### src/rtl/shift_reg_ctrl.sv
// rtl/shift_reg_ctrl.sv - command sequencer for the shift register datapath
// Optional shadow checker: define SHIFT_REG_CTRL_SHADOW_EN.
module shift_reg_ctrl #(
  parameter int WIDTH = 4,
  parameter int LEN_W = 3
) (
  input  logic             clk,
  input  logic             reset_n,
  input  logic             cmd_valid,
  output logic             cmd_ready,
  input  logic [1:0]       cmd_op,
  input  logic [LEN_W-1:0] cmd_len,
  input  logic [WIDTH-1:0] cmd_data,
  input  logic             abort,
  output logic             sr_en,
  output logic             sr_load,
  output logic             sr_shiftR,
  output logic             sr_clr,
  output logic             sr_d_in,
  input  logic [WIDTH-1:0] sr_d_out,
  output logic             busy,
  output logic             done,
  output logic             aborted,
  output logic             mismatch
);

  typedef enum logic [1:0] {S_IDLE, S_LOAD, S_SHIFT, S_DONE} state_t;

  localparam logic [1:0]       OP_LOAD    = 2'b00;
  localparam logic [1:0]       OP_SHR     = 2'b01;
  localparam logic [1:0]       OP_CLR     = 2'b11;
  localparam logic [LEN_W-1:0] LP_MAX_LEN = LEN_W'(WIDTH);

  state_t           r_state;
  state_t           w_next;
  logic [1:0]       r_op;
  logic [LEN_W-1:0] r_len;
  logic [WIDTH-1:0] r_data;
  logic [LEN_W-1:0] r_cnt;
  logic             r_aborted;
  logic [LEN_W-1:0] w_len_clamped;
  logic             w_accept;
  logic             w_last;

  assign w_accept      = cmd_valid && (r_state == S_IDLE);
  assign w_len_clamped = (cmd_len > LP_MAX_LEN) ? LP_MAX_LEN : cmd_len;
  assign w_last        = ((r_cnt + LEN_W'(1)) == r_len);

  always_comb begin
    w_next    = r_state;
    cmd_ready = 1'b0;
    busy      = 1'b0;
    done      = 1'b0;
    aborted   = 1'b0;
    sr_en     = 1'b0;
    sr_load   = 1'b0;
    sr_clr    = 1'b0;
    sr_shiftR = 1'b0;
    sr_d_in   = 1'b0;
    case (r_state)
      S_IDLE: begin
        cmd_ready = 1'b1;
        if (cmd_valid) begin
          if (cmd_op == OP_LOAD || cmd_op == OP_CLR) w_next = S_LOAD;
          else if (w_len_clamped != '0)              w_next = S_SHIFT;
          else                                       w_next = S_DONE;
        end
      end
      S_LOAD: begin
        busy   = 1'b1;
        w_next = S_DONE;
        if (!abort) begin
          sr_en   = 1'b1;
          sr_load = (r_op == OP_LOAD);
          sr_clr  = (r_op == OP_CLR);
          sr_d_in = (r_op == OP_LOAD) && r_data[0];
        end
      end
      S_SHIFT: begin
        busy = 1'b1;
        if (abort) begin
          w_next = S_DONE;
        end else begin
          sr_en     = 1'b1;
          sr_shiftR = (r_op == OP_SHR);
          sr_d_in   = r_data[0];
          if (w_last) w_next = S_DONE;
        end
      end
      S_DONE: begin
        done    = 1'b1;
        aborted = r_aborted;
        w_next  = S_IDLE;
      end
      default: w_next = S_IDLE;
    endcase
  end

  // r_data is consumed LSB-first by shifting it down one bit per issued step
  always_ff @(posedge clk or negedge reset_n) begin
    if (!reset_n) begin
      r_state   <= S_IDLE;
      r_op      <= '0;
      r_len     <= '0;
      r_data    <= '0;
      r_cnt     <= '0;
      r_aborted <= 1'b0;
    end else begin
      r_state <= w_next;
      if (w_accept) begin
        r_op      <= cmd_op;
        r_len     <= w_len_clamped;
        r_data    <= cmd_data;
        r_cnt     <= '0;
        r_aborted <= 1'b0;
      end
      if ((r_state == S_LOAD || r_state == S_SHIFT) && abort) r_aborted <= 1'b1;
      if (sr_en && r_state == S_SHIFT) begin
        r_data <= r_data >> 1;
        r_cnt  <= r_cnt + LEN_W'(1);
      end
    end
  end

`ifdef SHIFT_REG_CTRL_SHADOW_EN
  logic [WIDTH-1:0] r_shadow;
  logic             r_mismatch;

  always_ff @(posedge clk or negedge reset_n) begin
    if (!reset_n) begin
      r_shadow   <= '0;
      r_mismatch <= 1'b0;
    end else begin
      if (sr_en) begin
        if (sr_load)        r_shadow <= {{(WIDTH-1){1'b0}}, sr_d_in};
        else if (sr_clr)    r_shadow <= '0;
        else if (sr_shiftR) r_shadow <= {sr_d_in, r_shadow[WIDTH-1:1]};
        else                r_shadow <= {r_shadow[WIDTH-2:0], sr_d_in};
      end
      if ((r_state == S_IDLE || r_state == S_DONE) && (r_shadow != sr_d_out))
        r_mismatch <= 1'b1;
    end
  end

  assign mismatch = r_mismatch;
`else
  logic w_unused_d_out;
  assign w_unused_d_out = ^sr_d_out;
  assign mismatch       = 1'b0;
`endif

endmodule

### config.mk
export PLATFORM = ihp-sg13g2
export DESIGN_NAME = shift_reg_ctrl
export DESIGN_NICKNAME = d
export VERILOG_FILES = /design/src/rtl/shift_reg_ctrl.sv
export SDC_FILE = /design/constraint.sdc
export NUM_CORES = 1
export LEC_CHECK = 0
export ABC_AREA = 0
export CORE_UTILIZATION = 35
export DETAILED_ROUTE_END_ITERATION = 8
export DONT_BUFFER_PORTS = 1
export GPL_TIMING_DRIVEN = 0
export PLACE_DENSITY = 0.6
export SLEW_MARGIN = 5
export SYNTH_ARGS = -nofsm -noshare
export SYNTH_HDL_FRONTEND = slang
export SYNTH_SLANG_ARGS = --single-unit
### constraint.sdc
create_clock -name clk -period 0.8 [get_ports clk]
set_input_delay 0.12 -clock clk [delete_from_list [all_inputs] [get_ports clk]]
set_output_delay 0.12 -clock clk [all_outputs]
set_load 0.02 [all_outputs]
==> metrics.cfg, run 1 <==
[sta]
drv_fanout = 0
worst_slew_pin_slew_ps = 326
final.setup.worst_slack_ps = -282
relSlewSlack_pct = 87.0
grt_setup_unrepaired = true
finalSetupViolCount = 23
period_minus_slack_ps = 1080
period_share_pct = 135
clock_skew_ps = 6.87
drv_slew = 0
final_hold_viol_count = 0
tns_ps = -4540
fmax_mhz = 924

[global_route]
antenna_found_initial = 0
grt_pass1_vias = 681
overflow = 0
grt_first_pass_wirelength_um = 4520
grt_start_max_net_pins = 16
grt_use_total_pct = 4.46

[floorplan]
rows = 16
die_w_um = 99.9
start_util_pct = 37.9
die_h_um = 99.9
num_tap_cells = 0
fp.coreArea_mm2 = 0.00389
dieArea_mm2 = 0.00998
ios = 27

[synth]
yosys_warnings = 1
synth.avg_cell_area_um2 = 16.4
syn-instance-count = 90
yosysUniqueCellTypes = 27
netlist_area_mm2 = 0.00147
synth.net_count = 107
yosysSeqAreaShare_pct = 49.9
synth-seq-cells = 15

[route]
routedWlPerCell_um = 25.8
vias_per_cell = 5.99
first_pass_iters = 4
wl_metal3_um = 1480
wl_metal2_um = 1390
route.antenna.remaining_nets = 0
drtIter0Drc = 46
finalWirelength_um = 2890
wl_metal4_um = 10
drt_drc_violations_left = 0
vias = 671

[min_path]
hold_class = in2async

[finish]
fin_nets = 130
syn_to_final_growth_pct = 21.6
fin_util_pct = 46.0
diodes = 0
final_cells = 112
drive_above_1_share_pct = 30.4
final_cell_mix = 13 x dfrbpq_1, 9 x o21ai_1, 9 x inv_1, 9 x buf_2, 8 x buf_1
layout_commonest_cell = dfrbpq_1

[worst_setup_path]
cp_data_arrival_time_ps = 1150
critPathLaunchType = flip-flop
crit_required_ps = 870
crit_fanout = 7
worstSetupPathType = reg2reg
crit_path_end_kind = flip-flop

[clocking]
h-tree-depth = 2
cts_root_buf = buf_2
clk_pin_slew_ps = 50
cts_sinks = 15
cts_tree = done
clk_latency_ps = 190
cts-buffers-inserted = 5
hold_buffers = 0
cts_buffer_depth = 2

[place]
dp_slack_ps = -242
gp_congestion = 0.489
dp.cells = 91
place_hpwl_um = 2070
port_buffers = 0

[pwr]
leakagePower_nw = 140
vdd_drop_max_mv = 8.50
power_mw = 3.24
powerDensity_mw_per_mm2 = 1810

[job]
drv_cap = 0

[run_status]
violations = negative setup slack
status = finished, violations left

[report_power, final]
part           internal, mW  switching [mW]
sequential             1.50           0.150
combinational         0.693           0.601
clock                 0.127           0.167
[synth_stat cells]
cell type | n | share of area, %
nand3_1 | 2 | 1.2
nor2b_1 | 4 | 2.5
a22oi_1 | 2 | 1.5
xor2_1 | 2 | 2.0
nor3_1 | 5 | 3.1
nand3b_1 | 1 | 0.86
dfrbpq_1 | 15 | 50
nand2_1 | 10 | 4.9
nor4_1 | 1 | 0.74
a21oi_1 | 4 | 2.5
buf_4 | 1 | 0.99
inv_1 | 9 | 3.3
buf_8 | 1 | 1.6
buf_1 | 1 | 0.49
nand2b_2 | 1 | 0.99
and2_1 | 3 | 1.8
a221oi_1 | 2 | 2.0
a21o_1 | 1 | 0.86
nor2_2 | 2 | 1.5
o21ai_1 | 9 | 5.5
nor4_2 | 1 | 1.5
tielo | 1 | 0.49
mux2_2 | 1 | 1.4
nand2b_1 | 5 | 3.1
mux2_1 | 3 | 3.7
nor2_1 | 2 | 0.99
nand2_2 | 1 | 0.74
[state kept, by name, indices dropped and copies added (netlist names)]
name       flops
r_aborted      1
r_cnt          3
r_data         4
r_len          3
r_op           2
r_state        2
[final timing paths]
path | from | end | slack, ps | cells after the start
worst max-delay path | r_state[1] | r_cnt[2] | -280 | 7
worst min-delay path | reset_n | r_cnt[2] | 30 | 0
worst max register to register | r_state[1] | r_cnt[2] | -280 | 7
worst min register to register | r_data[3] | r_data[2] | 300 | 2
max in group asynchronous | reset_n | r_aborted | 750 | 0
min in group clk | cmd_data[2] | r_data[2] | 40 | 2
[worst max-delay path, stage by stage (launching register included)]
cell and delay (ps):
dfrbpq_2 190, buf_2 80, buf_8 80, nor2_2 210
a22oi_1 120, buf_4 120, o21ai_1 100, o21ai_1 70
[per-stage QoR]
| step | cell area [µm²] | hold WS, ps |
|---|---|---|
| 6_report | 1790 | 28.0 |
| 5_1_grt | 1790 | 0.712 |
| 4_1_cts | 1690 | 29.2 |
| 3_5_place_dp | 1480 | 226 |
| 3_3_place_gp | 1480 | 227 |
| 2_1_floorplan | 1480 | 217 |
[routing by layer]
layer | global-route usage (%) | share of wire (%)
Metal3 | 7.76 | 51
Metal5 | 0 | 0
Metal4 | 0 | 0.35
Metal2 | 10.4 | 48
[cell families (layout without fill, tap and decap cells)]
family	after synthesis	after routing	synth area share, %
xor+xnor	2	2	1.97
compound gates	18	18	12.3
mux	4	4	5.05
flops	15	15	49.9
other cells	1	1	0.493
buf+inv	12	34	6.40
simple gates	38	38	23.9
[final cells by class]
type | instances | area [µm²]
Buffer | 3 | 45.4
Clock buffer | 5 | 45.4
Clock inverter | 1 | 5.44
Fill cell | 242 | 2100
Inverter | 9 | 50.8
Multi-Input combinational cell | 62 | 671
Sequential cell | 15 | 738
Tie cell | 1 | 7.26
Timing Repair Buffer | 16 | 227
[repair_timing]
action	in CTS	in global routing
endpoints found under the setup margin	21	24
endpoints found under the hold margin	0	0
pin swaps	8	9
setup buffers	14	5
gates resized for setup	16	10
Note: power is estimated with default switching activity, not from simulation.
==> run 2: changes to the inputs <==
Settings changed: PLACE_DENSITY 0.6 to 0.58.
Clock period 0.8 ns to 1.35 ns, I/O delays scaled along.
==> run 2 against run 1 <==
Compared with the run above:
- the run now ends clean
- combinational power fell by 60%
- first-iteration DRC count fell by 15%
- clock power fell by 43%
- global-route usage fell by 0.43 points
- critical endpoint is now sr_d_in
- worst hold slack improved by 94 ps
- sequential power fell by 40%
==> metrics.cfg, run 2 (same netlist as run 1, synthesis figures left out) <==
[sta]
final.setup.worst_slack_ps = 95.1  ; +377 ps
period_minus_slack_ps = 1250
clock_skew_ps = 1.65  ; -5.22 ps
final_hold_viol_count = 0  ; unchanged
relSlewSlack_pct = 86.7  ; -0.26 points
grt_setup_unrepaired = false
period_share_pct = 93.0
drv_slew = 0  ; unchanged
fmax_mhz = 797
tns_ps = 0  ; +4540 ps
whs_ps = 122  ; +94.1 ps
drv_fanout = 0  ; unchanged
finalSetupViolCount = 0  ; -100%
worst_slew_pin_slew_ps = 332  ; +6.60 ps

[route]
wl_metal3_um = 1320  ; -11%
route.antenna.remaining_nets = 0  ; unchanged
finalWirelength_um = 2530  ; -12%
drt_drc_violations_left = 0  ; unchanged
vias_per_cell = 6.21  ; +3.6%
wl_metal4_um = 2  ; -80%
drtIter0Drc = 39  ; -15%
vias = 602  ; -10%
routedWlPerCell_um = 26.1  ; +1.2%
first_pass_iters = 4  ; unchanged
wl_metal2_um = 1210  ; -13%

[pwr]
power_mw = 1.67  ; -48%
switching_share_pct = 28.5  ; +0.19 points
powerDensity_mw_per_mm2 = 1090  ; -40%
leakagePower_nw = 152  ; +8.6%
power.internal_mw = 1.19  ; -48%
combPwrFrac_pct = 31.0  ; -9.0 points
p_seq_share_pct = 58.9  ; +7.9 points
switchingPower_mw = 0.477  ; -48%
clkPwrFrac_pct = 10.1  ; +1.0 points
vdd_drop_max_mv = 8.81  ; +3.6%

[worst_setup_path]
rrSetupSlack_ps = 280  ; +560 ps
cp_top_family = simple AND/OR/NAND/NOR gates
r2r_cells = 5  ; -2
cp_data_arrival_time_ps = 1050  ; -100 ps
rr_endpoint = r_len[2]
crit_required_ps = 1150  ; +280 ps
crit_fanout = 5  ; -2
critPathLaunchType = flip-flop
path_cells = nand2b_2, nor4_2, o21ai_1, inv_2
cp.buffers_inverters = 1  ; -2
crit_path_end_kind = primary output
slowest_delay_ps = 320  ; +110 ps
worstSetupPathType = reg2out
crit_slowest_cell = nor4_2
r2r-start = r_state[0]

[finish]
syn_to_final_growth_pct = 4.43
final_cell_mix = 15 x dfrbpq_1, 10 x nand2_1, 9 x o21ai_1, 9 x inv_1
layout_commonest_cell = dfrbpq_1
drive_above_1_share_pct = 15.5  ; -15 points
reg_top3 = r_data (4), r_cnt (3), r_len (3)
diodes = 0  ; unchanged
top_register = r_data
final_cells = 97  ; -13%
largest_reg_flops = 4  ; unchanged
fin_util_pct = 39.6  ; -6.5 points
final_area_mm2 = 0.00154  ; -14%
fin_nets = 115  ; -12%

[floorplan]
fp.coreArea_mm2 = 0.00389  ; unchanged
ios = 27  ; unchanged
dieArea_mm2 = 0.00998  ; unchanged
die_w_um = 99.9  ; unchanged
num_tap_cells = 0  ; unchanged
rows = 16  ; unchanged
die_h_um = 99.9  ; unchanged
start_util_pct = 37.9  ; unchanged

[place]
place_hpwl_um = 2030  ; -2.1%
port_buffers = 0  ; unchanged
gp_congestion = 0.487  ; -0.31%
dp_slack_ps = 263  ; +505 ps
dp.cells = 91  ; unchanged
placedInstanceArea_mm2 = 0.00148  ; -0.24%

[clocking]
h-tree-depth = 2  ; unchanged
cts_sinks = 15  ; unchanged
clk_pin_slew_ps = 50  ; about the same
cts_tree = done
post-cts-setup-buffer-count = 0  ; -14
clk_latency_ps = 170  ; -20 ps
cts_root_buf = buf_2
cts_buffer_depth = 2  ; unchanged
cts-buffers-inserted = 5  ; unchanged

[job]
drv_cap = 0  ; unchanged

[global_route]
grt_start_max_net_pins = 16  ; unchanged
antenna_found_initial = 0  ; unchanged
grt_pass1_vias = 658  ; -3.4%
overflow = 0  ; unchanged
grt_use_total_pct = 4.03  ; -0.43 points
grt_first_pass_wirelength_um = 4080  ; -9.7%

[min_path]
hold_class = in2async

[run_status]
status = finished clean

## run 2: layer usage
| layer | global-route usage [%] | up-vias | share of wire, % |
|---|---|---|---|
| Metal1 | - | 325 | - |
| Metal2 | 9.06 | 275 | 48 |
| Metal3 | 7.23 | 2 | 52 |
| Metal4 | 0 | 0 | 0.079 |
| Metal5 | 0 | - | 0 |
## run 2: worst max-delay path by stage
stage | to | slack (ps) | cells after the start | start
finish | sr_d_in | 100 | 4 | r_state[1]
global route | sr_d_in | 20 | 4 | r_state[1]
CTS | sr_d_in | 60 | 4 | r_state[1]
detailed placement | sr_d_in | 260 | 4 | r_state[1]
global placement | sr_d_in | 270 | 4 | r_state[1]
floorplan | sr_d_in | 390 | 4 | r_state[1]
## run 2: area by class of cell
cell class,count,area (µm²)
fillers,250,2350
multi-input cells,62,642
flip-flops and latches,15,735
clock buffers,5,45.4
tie cells,1,7.26
repair buffers,1,7.26
inverters,9,50.8
clock inverters,1,5.44
plain buffers,3,45.4
## run 2: power by group through the flow
stage               combinational (mW)  clock [mW]  sequential [mW]
floorplan                        0.433           0            0.966
global placement                 0.502           0            0.985
detailed placement               0.516           0            0.994
CTS                              0.520       0.172            0.986
global route                     0.581       0.192             1.01
finish                           0.518       0.168            0.986
## run 2: what timing repair did
item	in CTS	in global routing
gates resized for setup	0	2
hold buffers	0	0
setup endpoints to repair	0	1
## run 2: worst register-to-register path, stage by stage, from the launching register on
cell and delay [ps]:
dfrbpq_1 220, nor2_2 220, nand2_2 120, buf_8 100, buf_1 140, mux2_1 160
==> run 3: changes to the inputs <==
--- a/config.mk
+++ b/config.mk
@@ -12,3 +12,3 @@
 export GPL_TIMING_DRIVEN = 0
-export PLACE_DENSITY = 0.58
+export PLACE_DENSITY = 0.6
 export SLEW_MARGIN = 5
==> constraint.sdc (replaced) <==
create_clock -name clk -period 1.1 [get_ports clk]
set_input_delay 0.055 -clock clk [delete_from_list [all_inputs] [get_ports clk]]
set_output_delay 0.055 -clock clk [all_outputs]
set_load 0.02 [all_outputs]
==> run 3 against run 2 <==
Compared with the run above:
- register-to-register slack worse by 170 ps
- setup slack worse by 5.3 ps
- sequential power is 24% higher
- combinational power is 34% higher
- critical endpoint unchanged
- largest cell class unchanged
- sequential share of layout area is 6.6 points lower
- critical path depth stayed put
- via count is 10% higher
- total power is 27% higher
==> metrics.cfg, run 3 (same netlist as run 1, synthesis figures left out) <==
[job]
drv_cap = 0  ; unchanged

[floorplan]
die_h_um = 99.9  ; unchanged
num_tap_cells = 0  ; unchanged
start_util_pct = 37.9  ; unchanged
fp.coreArea_mm2 = 0.00389  ; unchanged
ios = 27  ; unchanged
dieArea_mm2 = 0.00998  ; unchanged
die_w_um = 99.9  ; unchanged
rows = 16  ; unchanged

[worst_setup_path]
crit_fanout = 5  ; unchanged
crit_required_ps = 1040  ; -110 ps
cp_data_arrival_time_ps = 960  ; -90 ps
crit_path_end_kind = primary output
worstSetupPathType = reg2out
critPathLaunchType = flip-flop

[finish]
diodes = 0  ; unchanged
fill_cells = 247  ; -1.2%
reg_top3 = r_data (4), r_cnt (3), r_len (3)
fin_nets = 133  ; +16%
largest_reg_flops = 4  ; unchanged
final_cell_mix = 13 x dlygate4sd3_1, 13 x dfrbpq_1, 10 x nand2_1, 9 x o21ai_1, 9 x inv_1
final_cells = 115  ; +19%
multiInputGateArea_um2 = 644  ; +0.28%
syn_to_final_growth_pct = 21.8
top_register = r_data
fin_util_pct = 46.1  ; +6.6 points
drive_above_1_share_pct = 15.7  ; +0.19 points
seq_area_um2 = 738  ; +0.49%

[route]
route.antenna.remaining_nets = 0  ; unchanged
first_pass_iters = 2  ; -2
finalWirelength_um = 2740  ; +8.3%
drt_drc_violations_left = 0  ; unchanged
routedWlPerCell_um = 23.8  ; -8.7%
vias_per_cell = 5.76  ; -7.2%
drtIter0Drc = 73  ; +87%
vias = 662  ; +10%

[global_route]
grt_use_total_pct = 4.14  ; +0.12 points
grt_first_pass_wirelength_um = 4250  ; +4.1%
overflow = 0  ; unchanged
antenna_found_initial = 0  ; unchanged
grt_start_max_net_pins = 16  ; unchanged
grt_pass1_vias = 711  ; +8.1%

[clocking]
clk_pin_slew_ps = 40  ; about the same
h-tree-depth = 2  ; unchanged
cts_sinks = 15  ; unchanged
cts_root_buf = buf_2
cts-buffers-inserted = 5  ; unchanged
clk_latency_ps = 180  ; about the same
cts_tree = done
cts_buffer_depth = 2  ; unchanged

[place]
dp.cells = 91  ; unchanged
dp_slack_ps = 37.7  ; -225 ps
gp_congestion = 0.488  ; +0.23%
place_hpwl_um = 2000  ; -1.2%
port_buffers = 0  ; unchanged

[sta]
grt_setup_unrepaired = true
fmax_mhz = 990
clock_skew_ps = 6.30  ; +4.66 ps
drv_slew = 0  ; unchanged
final.setup.worst_slack_ps = 89.8  ; -5.31 ps
relSlewSlack_pct = 87.4  ; +0.70 points
period_minus_slack_ps = 1010
drv_fanout = 0  ; unchanged
final_hold_viol_count = 0  ; unchanged
worst_slew_pin_slew_ps = 315  ; -17.5 ps
period_share_pct = 91.8
finalSetupViolCount = 0  ; unchanged

[pwr]
leakagePower_nw = 140  ; -8.3%
power_mw = 2.12  ; +27%
powerDensity_mw_per_mm2 = 1180  ; +8.6%
vdd_drop_max_mv = 3.95  ; -55%

[run_status]
status = finished clean

[min_path]
hold_class = in2reg

[run 3: cell types whose count changed in the layout (fill, tap and decap cells not counted), sizes merged]
cell / previous run / this run
dlygate4sd3: 0 / 13
buf: 9 / 14
[run 3: report_power, final]
| part | internal (mW) | switching (mW) | total [mW] |
|---|---|---|---|
| Combinational | 0.326 | 0.367 | 0.693 |
| Clock | 0.0922 | 0.117 | 0.209 |
| Sequential | 1.09 | 0.125 | 1.22 |
[run 3: stage by stage]
step                      hold slack [ps]  TNS, ps  cell area, µm²
after floorplan                       152        0            1470
after global placement                161        0            1470
after detailed placement              160        0            1480
after CTS                            2.23        0            1720
after global routing                 4.53    -15.9            1790
final                                11.6        0            1790
[run 3: repair_timing]
action                                  4_1_cts  5_1_grt
setup buffers                                 3        0
hold endpoints to repair                     24        4
pin swaps                                     2        2
endpoints found under the setup margin        1        4
resized for setup                             3        2
hold buffers                                 10        3
[run 3: worst paths after layout]
kind                                 start        end  slack [ps]  cells after the start
worst max register to register  r_state[0]   r_len[2]         110                      5
worst min register to register   r_data[3]  r_data[3]         290                      2
worst max-delay path            r_state[1]    sr_d_in          90                      4
max in group asynchronous          reset_n   r_cnt[1]         470                      2
min in group asynchronous          reset_n   r_len[2]         580                      2
worst min-delay path            cmd_len[2]   r_len[1]          10                      2
[run 3: area by class of cell]
class	instances	share of cell area [%]
flip-flops and latches	15	41.2
multi-input cells	62	35.9
repair buffers	19	14.4
inverters	9	2.83
clock buffers	5	2.53
plain buffers	3	2.53
tie cells	1	0.404
clock inverters	1	0.303
[run 3: worst max-delay path, cell delays in order (launching register included)]
cell	delay, ps
dfrbpq_2	210
nand2b_1	120
nor4_2	260
o21ai_1	120
inv_2	70
[run 3: layer usage]
layer / track usage (%) / share of wire [%] / wire, µm
Metal3: 7.08 / 51 / 1400
Metal5: 0 / 0 / 0
Metal4: 0.351 / 2.3 / 62
Metal2: 9.46 / 47 / 1280
